===== src/rtl/rng_port_pkg.sv =====
// Shared register map, bit positions and reset constants for the RNG bus port.
package rng_port_pkg;

  localparam logic RNG_DATA_ADDR = 1'b0;
  localparam logic RNG_CTRL_ADDR = 1'b1;

  localparam int CTRL_EN_BIT     = 0;
  localparam int CTRL_FLUSH_BIT  = 1;
  localparam int CTRL_IRQ_EN_BIT = 2;

  localparam int ST_FULL_BIT      = 7;
  localparam int ST_EMPTY_BIT     = 6;
  localparam int ST_UNDERFLOW_BIT = 5;
  localparam int ST_IRQ_EN_BIT    = 4;
  localparam int ST_EN_BIT        = 3;

  localparam logic [7:0] RNG_CTRL_RST  = 8'h01;
  localparam logic [7:0] RNG_RDATA_RST = 8'h00;

  function automatic logic [7:0] pack_status(input logic full, input logic empty,
                                             input logic underflow, input logic irq_en,
                                             input logic en, input logic [2:0] count);
    logic [7:0] s;
    s                   = 8'h00;
    s[ST_FULL_BIT]      = full;
    s[ST_EMPTY_BIT]     = empty;
    s[ST_UNDERFLOW_BIT] = underflow;
    s[ST_IRQ_EN_BIT]    = irq_en;
    s[ST_EN_BIT]        = en;
    s[2:0]              = count;
    return s;
  endfunction

endpackage


===== src/rtl/rng_fifo.sv =====
// Small byte FIFO for sampled RNG values; a pop frees the slot for a same-cycle push.
module rng_fifo #(
  parameter int DEPTH = 4
) (
  input  logic       clk,
  input  logic       reset,
  input  logic       push,
  input  logic       pop,
  input  logic       flush,
  input  logic [7:0] din,
  output logic [7:0] dout,
  output logic [2:0] count,
  output logic       full,
  output logic       empty
);

  localparam int AW = (DEPTH > 2) ? 2 : 1;

  logic [7:0]    mem [DEPTH];
  logic [AW-1:0] rptr;
  logic [AW-1:0] wptr;
  logic          do_push;
  logic          do_pop;

  assign full    = (count == 3'(DEPTH));
  assign empty   = (count == 3'd0);
  assign do_pop  = pop & ~empty & ~flush;
  assign do_push = push & (~full | do_pop) & ~flush;
  assign dout    = mem[rptr];

  // Storage is intentionally left unreset.
  always_ff @(posedge clk) begin
    if (do_push) mem[wptr] <= din;
  end

  always_ff @(posedge clk) begin
    if (reset || flush) begin
      rptr  <= '0;
      wptr  <= '0;
      count <= 3'd0;
    end else begin
      if (do_push) wptr <= wptr + 1'b1;
      if (do_pop)  rptr <= rptr + 1'b1;
      case ({do_push, do_pop})
        2'b10:   count <= count + 3'd1;
        2'b01:   count <= count - 3'd1;
        default: ;
      endcase
    end
  end

endmodule


===== src/rtl/rng_bus_port.sv =====
// CPU-facing RNG port: sample divider, DATA/STATUS-CTRL decode and registered rdata.
// Optional interrupt output is built when RNG_PORT_IRQ_EN is defined.
module rng_bus_port
  import rng_port_pkg::*;
#(
  parameter int DEPTH      = 4,
  parameter int SAMPLE_DIV = 8
) (
  input  logic       clk,
  input  logic       reset,
  input  logic [7:0] rng_in,
  input  logic       cs,
  input  logic       addr,
  input  logic       rd,
  input  logic       wr,
  input  logic [7:0] wdata,
  output logic [7:0] rdata
`ifdef RNG_PORT_IRQ_EN
  ,
  output logic       irq
`endif
);

  logic [7:0] div_cnt;
  logic       en;
  logic       underflow;
  logic       irq_en_bit;
  logic       data_rd;
  logic       stat_rd;
  logic       ctrl_wr;
  logic       flush;
  logic       sample;
  logic [7:0] fifo_dout;
  logic [2:0] fifo_count;
  logic       fifo_full;
  logic       fifo_empty;
  logic [7:0] status;

  assign data_rd = cs & rd & (addr == RNG_DATA_ADDR);
  assign stat_rd = cs & rd & (addr == RNG_CTRL_ADDR);
  assign ctrl_wr = cs & wr & (addr == RNG_CTRL_ADDR);
  assign flush   = ctrl_wr & wdata[CTRL_FLUSH_BIT];
  assign sample  = en & (div_cnt == 8'(SAMPLE_DIV - 1));
  assign status  = pack_status(fifo_full, fifo_empty, underflow, irq_en_bit, en, fifo_count);

  rng_fifo #(.DEPTH(DEPTH)) u_fifo (
    .clk   (clk),
    .reset (reset),
    .push  (sample),
    .pop   (data_rd),
    .flush (flush),
    .din   (rng_in),
    .dout  (fifo_dout),
    .count (fifo_count),
    .full  (fifo_full),
    .empty (fifo_empty)
  );

  always_ff @(posedge clk) begin
    if (reset) begin
      div_cnt   <= 8'd0;
      en        <= RNG_CTRL_RST[CTRL_EN_BIT];
      underflow <= 1'b0;
      rdata     <= RNG_RDATA_RST;
    end else begin
      if (flush || !en || sample) div_cnt <= 8'd0;
      else                        div_cnt <= div_cnt + 8'd1;

      if (ctrl_wr) en <= wdata[CTRL_EN_BIT];

      // Registers are sampled before any same-cycle write lands.
      if (data_rd)      rdata <= fifo_empty ? 8'h00 : fifo_dout;
      else if (stat_rd) rdata <= status;

      if (data_rd && fifo_empty && !flush) underflow <= 1'b1;
      else if (stat_rd)                    underflow <= 1'b0;
    end
  end

`ifdef RNG_PORT_IRQ_EN
  logic irq_en;

  always_ff @(posedge clk) begin
    if (reset) begin
      irq_en <= RNG_CTRL_RST[CTRL_IRQ_EN_BIT];
      irq    <= 1'b0;
    end else begin
      if (ctrl_wr) irq_en <= wdata[CTRL_IRQ_EN_BIT];
      irq <= irq_en & ~fifo_empty;
    end
  end

  assign irq_en_bit = irq_en;

  logic unused_wdata;
  assign unused_wdata = &{1'b0, wdata[7:3]};
`else
  assign irq_en_bit = 1'b0;

  logic unused_wdata;
  assign unused_wdata = &{1'b0, wdata[7:2]};
`endif

endmodule

===== config.mk =====
export PLATFORM = asap7
export DESIGN_NAME = rng_bus_port
export DESIGN_NICKNAME = d
export VERILOG_FILES = /design/src/rtl/rng_port_pkg.sv /design/src/rtl/rng_fifo.sv /design/src/rtl/rng_bus_port.sv
export SDC_FILE = /design/constraint.sdc
export NUM_CORES = 1
export LEC_CHECK = 0
export BUFFER_PORTS_ARGS = -buffer_cell BUFx4_ASAP7_75t_R
export CORE_ASPECT_RATIO = 0.8
export CORE_MARGIN = 2.5
export CORE_UTILIZATION = 55
export CORNER = WC
export CTS_BUF_LIST = BUFx4_ASAP7_75t_R
export CTS_CLUSTER_DIAMETER = 50
export DETAILED_ROUTE_END_ITERATION = 10
export PLACE_DENSITY_LB_ADDON = 0.2
export SLEW_MARGIN = 0
export SYNTH_ARGS = -nofsm -noshare
export SYNTH_HDL_FRONTEND = slang
export SYNTH_SLANG_ARGS = --single-unit

===== constraint.sdc =====
# times in ps, capacitances in fF
create_clock -name clk -period 515 [get_ports clk]
set_input_delay 51.5 -clock clk [delete_from_list [all_inputs] [get_ports clk]]
set_output_delay 51.5 -clock clk [all_outputs]
set_load 3 [all_outputs]

===== asap7_excerpts/config.mk =====
# Some lines of asap7/config.mk
# The design's config.mk overrides what is set with ?=.
export DONT_USE_CELLS          = *x1p*_ASAP7* *xp*_ASAP7*
export DONT_USE_CELLS          += SDF* ICG*
export IO_PLACER_H             ?= M4
export IO_PLACER_V             ?= M5
export MIN_ROUTING_LAYER       ?= M2
export MIN_CLK_ROUTING_LAYER   ?= M4
export MAX_ROUTING_LAYER       ?= M7

===== asap7_excerpts/tech.lef =====
# Some lines of asap7/lef/asap7_tech_1x_201209.lef
LAYER M1
  TYPE ROUTING ;
  DIRECTION VERTICAL ;
  PITCH 0.036 ;
  WIDTH 0.018 ;
END M1
LAYER M2
  TYPE ROUTING ;
  DIRECTION HORIZONTAL ;
  WIDTH 0.018 ;
  PITCH 0.045 0.036 ;
END M2
LAYER M3
  TYPE ROUTING ;
  DIRECTION VERTICAL ;
  PITCH 0.036 ;
  WIDTH 0.018 ;
END M3
LAYER M4
  TYPE ROUTING ;
  DIRECTION HORIZONTAL ;
  PITCH 0.048 ;
  WIDTH 0.024 ;
END M4
LAYER M5
  TYPE ROUTING ;
  DIRECTION VERTICAL ;
  PITCH 0.048 ;
  WIDTH 0.024 ;
END M5
LAYER M6
  TYPE ROUTING ;
  DIRECTION HORIZONTAL ;
  PITCH 0.064 ;
  WIDTH 0.032 ;
END M6
LAYER M7
  TYPE ROUTING ;
  DIRECTION VERTICAL ;
  PITCH 0.064 ;
  WIDTH 0.032 ;
  TYPE ROUTING ;
  DIRECTION VERTICAL ;
END M7
# Some lines of asap7/lef/asap7sc7p5t_28_R_1x_220121a.lef
SITE asap7sc7p5t
  CLASS CORE ;
  SIZE 0.054 BY 0.270 ;
END asap7sc7p5t

===== asap7_excerpts/setRC.tcl =====
# Some lines of asap7/setRC.tcl
# kohm/um and fF/um, for estimates until the routed wires are extracted.
set_layer_rc -layer M2 -resistance 4.62311E-02 -capacitance 1.84542E-01
set_layer_rc -layer M3 -resistance 3.63251E-02 -capacitance 1.53955E-01
set_layer_rc -layer M4 -resistance 2.03083E-02 -capacitance 1.89434E-01
set_layer_rc -layer M5 -resistance 1.93005E-02 -capacitance 1.71593E-01
set_layer_rc -layer M6 -resistance 1.18619E-02 -capacitance 1.76146E-01
set_layer_rc -layer M7 -resistance 1.25311E-02 -capacitance 1.47030E-01
set_wire_rc -signal -resistance 3.23151E-02 -capacitance 1.73323E-01
set_wire_rc -clock -resistance 5.13971E-02 -capacitance 1.44549E-01

===== asap7_excerpts/cells.lib =====
/* Parts of the Liberty data used for synthesis and timing (excerpt, values as in the source). It
   holds, for a selection of cell families, the type with the most instances after synthesis (run
   1). Some cells of the worst setup path after layout (run 1) are included. Delay tables are given
   for some arcs of that path. Of an arc's conditions, only those that set its delay on the path are
   kept. Further tables are examples, with their first few index points only. All files have the
   units and conditions of the first. Other cells, attributes and tables are omitted. */
/* asap7/lib/NLDM/asap7sc7p5t_OA_RVT_SS_nldm_211120.lib.gz */
library (asap7sc7p5t_OA_RVT_SS_nldm_211120) {
  delay_model : table_lookup;
  capacitive_load_unit (1,ff);
  leakage_power_unit : "1pW";
  time_unit : "1ps";
  voltage_unit : "1V";
  input_threshold_pct_fall : 50;
  input_threshold_pct_rise : 50;
  nom_temperature : 100;
  nom_voltage : 0.63;
  output_threshold_pct_fall : 50;
  output_threshold_pct_rise : 50;
  slew_lower_threshold_pct_fall : 10;
  slew_lower_threshold_pct_rise : 10;
  slew_upper_threshold_pct_fall : 90;
  slew_upper_threshold_pct_rise : 90;
  operating_conditions (PVT_0P63V_100C) {
    process : 1;
    temperature : 100;
    voltage : 0.63;
  }
  lu_table_template (delay_template_7x7_x1) {
    variable_1 : input_net_transition;
    variable_2 : total_output_net_capacitance;
  }
  cell (OA21x2_ASAP7_75t_R) {
    area : 0.10206;
    leakage_power () {
      value : 2495.68;
    }
    pin (Y) {
      direction : output;
      function : "(A1 * B) + (A2 * B)";
      max_capacitance : 92.16;
      timing () {
        related_pin : "B";
        timing_sense : positive_unate;
        timing_type : combinational;
        when : "(A1 * !A2)";
        cell_rise (delay_template_7x7_x1) {
          index_1 ("5, 10, 20, 40, 80, 160, 320");
          index_2 ("1.44, 2.88, 5.76, 11.52, 23.04, 46.08, 92.16");
          values ( \
            "31.3748, 37.1879, 47.3201, 66.2706, 103.404, 177.302, 324.842", \
            "32.7354, 38.5181, 48.6489, 67.6206, 104.745, 178.646, 326.18", \
            "35.238, 41.0318, 51.1656, 70.1338, 107.277, 181.18, 328.713", \
            "40.1875, 45.9779, 56.11, 75.0625, 112.223, 186.125, 333.661", \
            "48.4416, 54.4008, 64.7197, 83.7389, 120.904, 194.813, 342.381", \
            "60.4605, 66.692, 77.1917, 96.3661, 133.995, 207.638, 355.171", \
            "77.876, 84.6309, 95.6108, 115.022, 152.373, 226.569, 374.313" \
          );
        }
      }
    }
    pin (A1) {
      direction : input;
      capacitance : 0.513005;
    }
    pin (A2) {
      direction : input;
      capacitance : 0.542924;
    }
    pin (B) {
      direction : input;
      capacitance : 0.531608;
    }
  }
}
/* asap7/lib/NLDM/asap7sc7p5t_SEQ_RVT_SS_nldm_220123.lib */
library (asap7sc7p5t_SEQ_RVT_SS_nldm_220123) {
  lu_table_template (delay_template_7x7) {
    variable_1 : input_net_transition;
    variable_2 : total_output_net_capacitance;
  }
  power_lut_template (passive_power_template_7x1) {
    variable_1 : input_transition_time;
  }
  cell (DFFHQNx1_ASAP7_75t_R) {
    area : 0.2916;
    leakage_power () {
      value : 3148.24;
    }
    pin (QN) {
      direction : output;
      function : "IQN";
      max_capacitance : 46.08;
      timing () {
        related_pin : "CLK";
        timing_sense : non_unate;
        timing_type : rising_edge;
        cell_fall (delay_template_7x7) {
          index_1 ("5, 10, 20, 40, 80, 160, 320");
          index_2 ("0.72, 1.44, 2.88, 5.76, 11.52, 23.04, 46.08");
          values ( \
            "68.9433, 77.2515, 90.3294, 109.369, 140.568, 197.644, 309.42", \
            "70.7562, 79.0601, 92.1511, 111.196, 142.39, 199.458, 311.233", \
            "74.375, 82.6789, 95.7604, 114.813, 145.952, 203.077, 314.854", \
            "81.2066, 89.5065, 102.591, 121.647, 152.842, 209.916, 321.694", \
            "91.8459, 100.137, 113.216, 132.27, 163.476, 220.554, 332.333", \
            "106.723, 115.02, 128.135, 147.19, 178.431, 235.508, 347.295", \
            "127.73, 135.986, 149.019, 168.13, 199.333, 256.593, 368.331" \
          );
        }
      }
    }
    pin (CLK) {
      direction : input;
      capacitance : 0.446638;
      internal_power () {
        when : "(!D * !QN)";
        fall_power (passive_power_template_7x1) {
          index_1 ("5, 10, 20");
          values ( \
            "0.451302, 0.449199, 0.445102" \
          );
        }
      }
    }
    pin (D) {
      direction : input;
      capacitance : 0.524726;
    }
    ff (IQN,IQNN) {
      clocked_on : "CLK";
      next_state : "!D";
    }
  }
}
/* asap7/lib/NLDM/asap7sc7p5t_SIMPLE_RVT_SS_nldm_211120.lib.gz */
library (asap7sc7p5t_SIMPLE_RVT_SS_nldm_211120) {
  lu_table_template (delay_template_7x7_x1) {
    variable_1 : input_net_transition;
    variable_2 : total_output_net_capacitance;
  }
  power_lut_template (power_template_7x7_x1) {
    variable_1 : input_transition_time;
    variable_2 : total_output_net_capacitance;
  }
  cell (NAND2x1_ASAP7_75t_R) {
    area : 0.08748;
    leakage_power () {
      value : 1019.9;
    }
    pin (Y) {
      direction : output;
      function : "(!A) + (!B)";
      max_capacitance : 46.08;
      internal_power () {
        related_pin : "B";
        rise_power (power_template_7x7_x1) {
          index_1 ("5, 10");
          index_2 ("0.72, 1.44, 2.88");
          values ( \
            "0.154834, 0.159677, 0.1632", \
            "0.148475, 0.154539, 0.158739" \
          );
        }
      }
    }
    pin (A) {
      direction : input;
      capacitance : 0.924899;
    }
    pin (B) {
      direction : input;
      capacitance : 0.924444;
    }
  }
  cell (OR2x2_ASAP7_75t_R) {
    area : 0.08748;
    pin (Y) {
      direction : output;
      function : "(A) + (B)";
      max_capacitance : 92.16;
      timing () {
        related_pin : "A";
        timing_sense : positive_unate;
        timing_type : combinational;
        cell_fall (delay_template_7x7_x1) {
          index_1 ("5, 10, 20, 40, 80, 160, 320");
          index_2 ("1.44, 2.88, 5.76, 11.52, 23.04, 46.08, 92.16");
          values ( \
            "35.482, 40.6937, 49.3193, 64.3653, 92.7919, 148.784, 260.431", \
            "36.8618, 42.101, 50.722, 65.7727, 94.2038, 150.192, 261.849", \
            "39.4118, 44.6492, 53.2617, 68.3489, 96.7655, 152.782, 264.424", \
            "44.2834, 49.4875, 58.1488, 73.2201, 101.653, 157.664, 269.293", \
            "52.104, 57.5934, 66.4009, 81.6684, 110.13, 166.133, 277.745", \
            "62.4248, 68.1651, 77.5249, 93.1923, 121.838, 177.845, 289.44", \
            "75.6178, 81.9792, 91.8812, 108.094, 137.037, 193.357, 305.081" \
          );
        }
      }
    }
    pin (A) {
      direction : input;
      capacitance : 0.473034;
    }
    pin (B) {
      direction : input;
      capacitance : 0.486821;
    }
  }
}

# Use of the excerpt's cells after synthesis (run 1)
synth_cell_usage:
  columns: ["cell", "count", "total_area_um2"]
  rows:
  - ["DFFHQNx1", 59, 17.204]
  - ["NAND2x1", 43, 3.762]
  - ["OA21x2", 36, 3.674]
  - ["OR2x2", 5, 0.437]
  - ["types not in the excerpt (28)", 164, 16.067]
  - ["total", 307, 41.145]

# Cell delays on the worst setup path of the routed design (run 1)
# With extracted wires. A load is pins plus wire; the timer also models wire resistance, so a delay can differ from the table's value at that load.
layout_launch:
  kind: "register to register"
  launch_clk_at_ps: 89.6
layout_arcs:
  columns: ["cell", "pins", "edge_in_out", "wire_delay_in_ps", "in_slew_ps", "output_load_fF", "arc_delay_ps", "out_arrival_ps"]
  rows:
  - ["DFFHQNx1", "CLK to QN", "rise to fall", 0.0, 32.0, 3.97, 106.9, 196.5]
  - ["OR3x2", "A to Y", "fall to fall", 0.2, 67.1, 4.42, 78.6, 275.3]
  - ["OR2x2", "A to Y", "fall to fall", 0.3, 40.2, 3.50, 51.2, 326.8]
  - ["OR5x1", "E to Y", "fall to fall", 0.5, 28.7, 0.63, 74.1, 401.4]
  - ["BUFx2", "A to Y", "fall to fall", 0.0, 24.9, 14.39, 67.4, 468.8]
  - ["NAND2x1", "B to Y", "fall to rise", 1.9, 83.8, 0.80, 32.2, 502.9]
  - ["OA21x2", "B to Y", "rise to rise", 0.1, 35.7, 0.62, 35.8, 538.8]
layout_capture:
  t_arrival_ps: 538.9
  required_time_ps: 584.7
  path_slack_ps: 45.9

==> impl_metrics.yaml, run 1 <==
finish:
  area_delta_synth_final_pct: 8.965
  drive_above_1_share_pct: 37.50
  nNetsFinal: 353
  layout_commonest_cell: "DFFHQNx1"
  layout_common_cells: "DFFHQNx1, NAND2x1, OA21x2, INVx1, BUFx4"
  antennaDiodeCount: 0
  final_core_util_pct: 63.98
drt:
  wl_m2_um: 306
  ant_nets: 0
  wl_um: 677
  wl_m3_um: 286
  drt_iter0_drc: 36
  m4RoutedLength_um: 54
  post_drt_wl_per_cell_um: 1.736
  vias_per_cell: 6.700
  drc_errors: 0
  first_pass_iters: 3
  vias: 2613
clock_network:
  ctsResizeCount: 0
  cts_htree_levels: 3
  clockBufferDepth: 2
  path_clk_slew_ps: 33
  insertion_delay_ps: 90
  cts-root-buf: "BUFx4"
  cts.sinks: 59
  cts_tree: "done"
  numCtsBuffers: 9
synthesis:
  synth-warning-count: 1
  synthDistinctLibCells: 32
  synth_top_area_cell: "DFFHQNx1"
  netlist.area_leader.share_pct: 41.81
  ys_seq_elements: 59
  syn_nets: 329
  netlist_top_cells_area: "DFFHQNx1, NAND2x1, OA21x2, OA211x2, INVx1"
  seq_area_frac_synth_pct: 41.81
  synthCells: 307
  syn_area_per_cell_um2: 0.1340
  syn_area_um2: 41.15
floorplan:
  die_w_um: 14.67
  num_io_pins: 30
  rows: 27
  initial_utilization_pct: 58.72
  core_area_um2: 70.07
  dieArea_um2: 186.8
  die_h_um: 12.74
grt:
  grt_pass1_vias: 2335
  grt_max_degree: 24
  grt_overflow: 0
  grt.total_usage_pct: 4.516
  grt_pass1_wl_um: 1097
min_path:
  min_path_type: "in2reg"
sta:
  rsz0062_at_grt: "no"
  layout_setup_ws_ps: 45.87
  final-setup-viol-count: 0
  slew_headroom_pct: 49.12
  tns_ps: 0
  worst_pin_slew_ps: 162.8
  post-route-min-period_ps: 469.1
  finalHoldViolCount: 0
  clock.fmax_mhz: 2132
  maxSlewViolCount: 0
  fin_skew_ps: 6.367
  period_share_pct: 91.09
status:
  outcome: "finished, final reports clean"
power_and_ir_drop:
  ir_drop_uv: 1479
  p_leak_nw: 611.5
  cellPowerDensity_nw_per_um2: 4631
critical_path:
  critical_path_class: "reg2reg"
  path_max_fanout: 16
  cp-start-kind: "flop"
  arrival_ps: 539
  cp_cell_sequence: "OR3x2, OR2x2, OR5x1, BUFx2, NAND2x1, OA21x2"
  slowest_delay_ps: 107
  endpoint_kind: "flop"
  required_ps: 585
  critPathSlowestCell: "DFFHQNx1"
flow_run:
  maxCapViolCount: 0
place:
  dp_hpwl_um: 488.4
  io_buffers: 23
  dp_slack_ps: 46.40
  gp_congestion: 0.5428
[final timing paths]
path,from,to,slack [ps],depth (start not counted)
worst min-delay path,rng_in[5],u_fifo.mem[0][5]$_DFFE_PP_,7,2
worst min register to register,u_fifo.mem[2][2]$_DFFE_PP_,u_fifo.mem[2][2]$_DFFE_PP_,98,2
worst max-delay path,div_cnt[1]$_SDFF_PP0_,u_fifo.mem[2][4]$_DFFE_PP_,46,6
worst max register to register,div_cnt[1]$_SDFF_PP0_,u_fifo.mem[2][4]$_DFFE_PP_,46,6
[metal layers]
| metal | GRT usage, % | vias to the layer above | part of all wire [%] |
|---|---|---|---|
| M3 | 7.434 | 117 | 42 |
| M2 | 10.90 | 1394 | 45 |
| M7 | 0 | - | 0 |
| M1 | - | 1081 | - |
| M5 | 1.736 | 0 | 4.3 |
| M6 | 0 | 0 | 0 |
| M4 | 2.145 | 21 | 8.0 |
[flip-flops by register name, summed over array words and instances (netlist names), named ones only]
name          flops
u_fifo.mem       32
div_cnt           8
rdata             8
u_fifo.count      3
u_fifo.rptr       2
u_fifo.wptr       2
en                1
underflow         1
[power by group]
part | leakage [nW] | total (mW) | internal (mW) | switching, mW
sequential | 177 | 0.117 | 0.113 | 0.00352
clock | 21.8 | 0.0690 | 0.0301 | 0.0388
combinational | 412 | 0.0215 | 0.0125 | 0.00859
[synth_stat cells]
cell type,n
DFFHQNx1,59
NAND2x1,43
OA21x2,36
INVx1,34
OA211x2,18
AO21x1,16
NOR2x1,16
AND3x1,10
AND2x2,9
BUFx2,5
OAI21x1,5
OAI22x1,5
OR2x2,5
OR3x1,5
OR5x1,5
XNOR2x2,5
AND4x1,4
BUFx3,4
AOI21x1,3
BUFx12f,3
BUFx6f,3
BUFx4f,2
NOR3x1,2
XOR2x2,2
AND3x2,1
AND5x2,1
AO211x2,1
AOI211x1,1
AOI22x1,1
NAND3x1,1
OR3x2,1
OR4x1,1
[timing repair]
item / CTS / global route
hold endpoints to repair: 2 / 0
setup buffers: 0 / 0
hold buffers: 1 / 0
[layout make-up]
cell class,count,area (um^2)
Multi-Input combinational cell,197,20.28
Clock buffer,10,1.021
Sequential cell,59,17.22
Fill cell,406,25.24
Timing Repair Buffer,30,2.858
Clock inverter,6,0.3937
Tap cell,54,1.575
Inverter,34,1.487
[cells by family (layout without fill, tap and decap cells)]
family                    Yosys count  count (layout)  synth area share, %
AOI/OAI and AO/OA                  86              86                22.82
DFF                                59              59                41.81
and+or+nand+nor                   104             104                23.74
buffers and inverters              51              80                8.894
xor gates and xnor gates            7               7                2.729
[critical path: cells and delay by family (launching register included)]
family | cells | cell delay, ps
AOI/OAI and AO/OA | 1 | 36
buffers and inverters | 1 | 67
DFF | 1 | 107
and+or+nand+nor | 4 | 236
[metrics by stage]
stage | instance area [um^2] | power (mW) | std cells | hold slack, ps
3_3_place_gp | 43.35 | 0.1422 | 373 | 88.42
5_1_grt | 44.83 | 0.2132 | 390 | 3.016
2_1_floorplan | 41.14 | 0.1375 | 307 | 46.51
6_report | 44.83 | 0.2076 | 390 | 7.143
4_1_cts | 44.83 | 0.2085 | 390 | 6.082
3_5_place_dp | 43.35 | 0.1425 | 373 | 88.94
Note: power is estimated with default switching activity, not from simulation.
==> run 2: changes to the inputs <==
--- a/config.mk
+++ b/config.mk
@@ -6,7 +6,7 @@
 export NUM_CORES = 1
 export LEC_CHECK = 0
 export BUFFER_PORTS_ARGS = -buffer_cell BUFx4_ASAP7_75t_R
-export CORE_ASPECT_RATIO = 0.8
+export CORE_ASPECT_RATIO = 1.75
 export CORE_MARGIN = 2.5
 export CORE_UTILIZATION = 55
 export CORNER = WC
==> run 2 against run 1 <==
Worst hold slack lost 0.059 ps. Sequential share of layout area shrank 0.87 points. Core utilization is essentially flat. Critical path type unchanged. Largest cell class unchanged. Highest routed layer unchanged.
==> impl_metrics.yaml, run 2 (synthesis results as in run 1) <==
flow_run:
  maxCapViolCount: 0
critical_path:
  cp-start-kind: "flop"
  r2r_slack_ps: 47
  cp_cell_sequence: "OR3x2, OR2x2, OR5x1, BUFx2, NAND2x1, OA21x2"
  rr_worst_depth: 6
  cp_num_cells: 6
  endpoint_kind: "flop"
  critPathSlowestCell: "DFFHQNx1"
  cp_top_family: "simple AND/OR/NAND/NOR gates"
  cp.buffers_inverters: 1
  path_max_fanout: 16
  required_ps: 585
  slowest_delay_ps: 106
  arrival_ps: 538
  critical_path_class: "reg2reg"
place:
  dp_slack_ps: 49.76
  io_buffers: 23
  dp.cells: 403
  gp_congestion: 0.5147
  dp_hpwl_um: 498.9
drt:
  drc_errors: 0
  first_pass_iters: 2
  ant_nets: 0
  wl_um: 679
  vias_per_cell: 6.021
  drt_iter0_drc: 61
  vias: 2529
  post_drt_wl_per_cell_um: 1.617
floorplan:
  die_h_um: 16.44
  core_area_um2: 71.73
  die_w_um: 11.54
  dieArea_um2: 189.7
  rows: 41
  initial_utilization_pct: 57.36
  num_io_pins: 30
finish:
  stdcell_count: 420
  drive_above_1_share_pct: 37.87
  nNetsFinal: 355
  regMostFlops: "u_fifo.mem"
  layout_common_cells: "DFFHQNx1, NAND2x1, OA21x2, BUFx4, INVx1"
  area_delta_synth_final_pct: 11.48
  largestRegisters: "u_fifo.mem: 32 flops, div_cnt: 8 flops, rdata: 8 flops"
  final_core_util_pct: 63.94
  layout_commonest_cell: "DFFHQNx1"
  antennaDiodeCount: 0
  largest_reg_flops: 32
grt:
  grt_pass1_vias: 2555
  grt_overflow: 0
  grt.total_usage_pct: 4.674
  grt_max_degree: 24
  grt_pass1_wl_um: 1147
clock_network:
  cts_setup_buffers: 0
  insertion_delay_ps: 90
  numCtsBuffers: 9
  cts_hold_buf: 1
  cts_htree_levels: 3
  path_clk_slew_ps: 31
  cts_tree: "done"
  ctsResizeCount: 0
  clockBufferDepth: 2
  cts.sinks: 59
  cts-root-buf: "BUFx4"
power_and_ir_drop:
  ir_drop_uv: 1614
  cellPowerDensity_nw_per_um2: 4580
  p_leak_nw: 616.3
sta:
  post-route-min-period_ps: 468.1
  slew_headroom_pct: 50.11
  clock.fmax_mhz: 2136
  final-setup-viol-count: 0
  finalHoldViolCount: 0
  period_share_pct: 90.90
  fin_skew_ps: 5.504
  layout_setup_ws_ps: 46.88
  rsz0062_at_grt: "no"
  worst_pin_slew_ps: 159.7
  tns_ps: 0
  maxSlewViolCount: 0
status:
  outcome: "finished, final reports clean"
min_path:
  holdPathStages: 2
  min_path_type: "in2reg"
-- run 2: cell types whose count changed in the layout (fill, tap and decap cells not counted) --
cell	previous run	this run
INVx4	1	0
BUFx3	0	1
INVx2	4	3
BUFx2	7	8
BUFx4	33	35
-- run 2: layout make-up --
cell class	instances	area, um^2
clock buffers	12	1.225
clock inverters	4	0.2479
fillers	418	25.86
inverters	34	1.487
multi-input cells	197	20.28
flip-flops and latches	59	17.22
well taps	82	2.391
repair buffers	32	3.018
-- run 2: metrics by stage --
stage	cell area, um^2	total power [mW]	hold WS [ps]
2_1_floorplan	41.14	0.1375	46.51
3_3_place_gp	44.32	0.1422	88.20
3_5_place_dp	44.32	0.1424	88.19
4_1_cts	45.87	0.2108	4.691
5_1_grt	45.87	0.2158	0.9768
6_report	45.87	0.2101	7.083
-- run 2: routing by layer --
metal | global-route usage [%] | routed length, um | vias to the layer above
M1 | - | - | 1085
M5 | 2.129 | 29 | 0
M4 | 1.813 | 39 | 24
M2 | 8.666 | 255 | 1338
M3 | 10.05 | 356 | 82
M7 | 0 | 0 | -
M6 | 0 | 0 | 0
-- run 2: report_power, final --
part / leakage [nW] / internal (mW) / switching [mW] / total [mW]
Clock: 23.0 / 0.0343 / 0.0372 / 0.0715
Combinational: 416 / 0.0125 / 0.00847 / 0.0214
Sequential: 177 / 0.114 / 0.00345 / 0.117
Total: 616 / 0.160 / 0.0491 / 0.210
-- run 2: path summary, 6_finish.rpt --
path                                   start                         end
hold / removal                     rng_in[2]  u_fifo.mem[0][2]$_DFFE_PP_
hold reg to reg   u_fifo.mem[2][5]$_DFFE_PP_  u_fifo.mem[2][5]$_DFFE_PP_
setup reg to reg       div_cnt[1]$_SDFF_PP0_  u_fifo.mem[2][1]$_DFFE_PP_
setup / recovery       div_cnt[1]$_SDFF_PP0_  u_fifo.mem[2][1]$_DFFE_PP_
==> run 3: changes to the inputs <==
==> constraint.sdc (replaced) <==
# times in ps, capacitances in fF
create_clock -name clk -period 427 [get_ports clk]
set_input_delay 0 -clock clk [delete_from_list [all_inputs] [get_ports clk]]
set_output_delay 0 -clock clk [all_outputs]
set_load 3 [all_outputs]
==> run 3 against run 2 <==
Clock power is 17% higher. First-iteration DRC count stayed put. Sequential share of layout area down 2.0 points. Cell count is 6.9% higher. Core utilization grew 3.6 points. Die area unchanged. Sequential power is 21% higher. Clock skew rose by 0.15 ps. Flip-flop and latch count unchanged. Fmax grew 15%. Register-to-register slack got worse by 28 ps. Via count increased by 7.9%. Critical path type unchanged. Critical endpoint is now u_fifo.mem[1][5]$_DFFE_PP_. Largest cell class unchanged. Highest routed layer unchanged.
==> impl_metrics.yaml, run 3 (synthesis results as in run 1) <==
floorplan:
  num_io_pins: 30
  core_area_um2: 71.73
  rows: 41
  dieArea_um2: 189.7
  die_h_um: 16.44
  die_w_um: 11.54
  initial_utilization_pct: 57.36
clock_network:
  cts_setup_buffers: 0
  cts-root-buf: "BUFx4"
  cts.sinks: 59
  cts_tree: "done"
  clockBufferDepth: 2
  insertion_delay_ps: 90
  numCtsBuffers: 9
  path_clk_slew_ps: 31
  cts_htree_levels: 3
  ctsResizeCount: 0
grt:
  grt_pass1_wl_um: 1176
  grt_pass1_vias: 2673
  grt.total_usage_pct: 4.810
  grt_max_degree: 21
  grt_overflow: 0
sta:
  maxSlewViolCount: 0
  layout_setup_ws_ps: 19.22
  hold_ws_ps: 7.746
  final-setup-viol-count: 0
  finalHoldViolCount: 0
  tns_ps: 0
  rsz0062_at_grt: "no"
  worst_pin_slew_ps: 122.4
  slew_headroom_pct: 61.75
  post-route-min-period_ps: 407.8
  period_share_pct: 95.50
  fin_skew_ps: 5.653
  clock.fmax_mhz: 2452
place:
  gp_congestion: 0.5221
  dp_slack_ps: 25.18
  io_buffers: 23
  dp_hpwl_um: 519.1
  dpl-instance-area_um2: 45.27
flow_run:
  maxCapViolCount: 0
status:
  outcome: "finished, final reports clean"
critical_path:
  path_max_fanout: 16
  arrival_ps: 478
  cp_cell_sequence: "AND4x1, NAND3x1, OR5x1, BUFx6f, NAND2x1, OA21x2"
  critPathSlowestCell: "DFFHQNx1"
  critical_path_class: "reg2reg"
  cp-start-kind: "flop"
  required_ps: 497
  endpoint_kind: "flop"
  cp.buffers_inverters: 1
  cp_top_family: "simple AND/OR/NAND/NOR gates"
  slowest_delay_ps: 95
  r2r_slack_ps: 19
finish:
  nNetsFinal: 384
  area_delta_synth_final_pct: 17.72
  multi_input_area_um2: 20.57
  layout_common_cells: "DFFHQNx1, NAND2x1, OA21x2, INVx1, BUFx2"
  antennaDiodeCount: 0
  regMostFlops: "u_fifo.mem"
  layout_commonest_cell: "DFFHQNx1"
  finalInstanceArea_um2: 48.43
  largestRegisters: "u_fifo.mem: 32 flops, div_cnt: 8 flops, rdata: 8 flops"
  largest_reg_flops: 32
  fill_cells: 391
  regArea_um2: 17.22
  drive_above_1_share_pct: 44.14
drt:
  ant_nets: 0
  wl_um: 718
  first_pass_iters: 4
  drt_iter0_drc: 61
  drc_errors: 0
  post_drt_wl_per_cell_um: 1.599
  vias_per_cell: 6.080
  vias: 2730
power_and_ir_drop:
  cellPowerDensity_nw_per_um2: 5238
  p_leak_nw: 660.6
  ir_drop_uv: 1838
  finalPower_mw: 0.2537
min_path:
  min_path_type: "in2reg"
-- run 3: repair_timing --
action,4_1_cts,5_1_grt
endpoints found under the setup margin,0,0
endpoints found under the hold margin,43,0
hold buffers,24,0
-- run 3: worst paths after layout --
| check | startpoint | endpoint | cells after the start |
|---|---|---|---|
| setup / recovery | div_cnt[4]$_SDFF_PP0_ | u_fifo.mem[1][5]$_DFFE_PP_ | 6 |
| hold / removal | cs | rdata[4]$_SDFFE_PP0P_ | 5 |
| setup reg to reg | div_cnt[4]$_SDFF_PP0_ | u_fifo.mem[1][5]$_DFFE_PP_ | 6 |
| hold reg to reg | u_fifo.mem[2][0]$_DFFE_PP_ | u_fifo.mem[2][0]$_DFFE_PP_ | 2 |
-- run 3: tightest hold or removal path, delay by kind of cell --
kind / cells / cell delay [ps]
simple gates: 2 / 41
compound gates: 1 / 20
buf+inv: 2 / 57
-- run 3: per-stage QoR --
step           std cells  util [%]
2_1_floorplan        307         -
3_5_place_dp         409     63.11
6_report             449     67.52
4_1_cts              449     67.52
3_3_place_gp         409     63.11
5_1_grt              449     67.52
-- run 3: routing by layer --
metal / part of all wire, % / wire, um / global-route usage [%]
M7: 0 / 0 / 0
M6: 0 / 0 / 0
M5: 5.0 / 36 / 2.623
M4: 5.0 / 36 / 1.542
M3: 53 / 380 / 10.45
M2: 37 / 264 / 8.724
-- run 3: final cells by class --
class | count | area share [%]
repair buffers | 61 | 11.05
clock inverters | 6 | 0.8128
multi-input cells | 197 | 42.47
flip-flops and latches | 59 | 35.55
inverters | 34 | 3.070
clock buffers | 10 | 2.107
well taps | 82 | 4.937
-- run 3: power by group --
| part | total (mW) | switching, mW | internal, mW | leakage [nW] |
|---|---|---|---|---|
| logic | 0.0294 | 0.0114 | 0.0175 | 461 |
| registers | 0.141 | 0.00386 | 0.137 | 177 |
| clock network | 0.0834 | 0.0470 | 0.0363 | 21.8 |
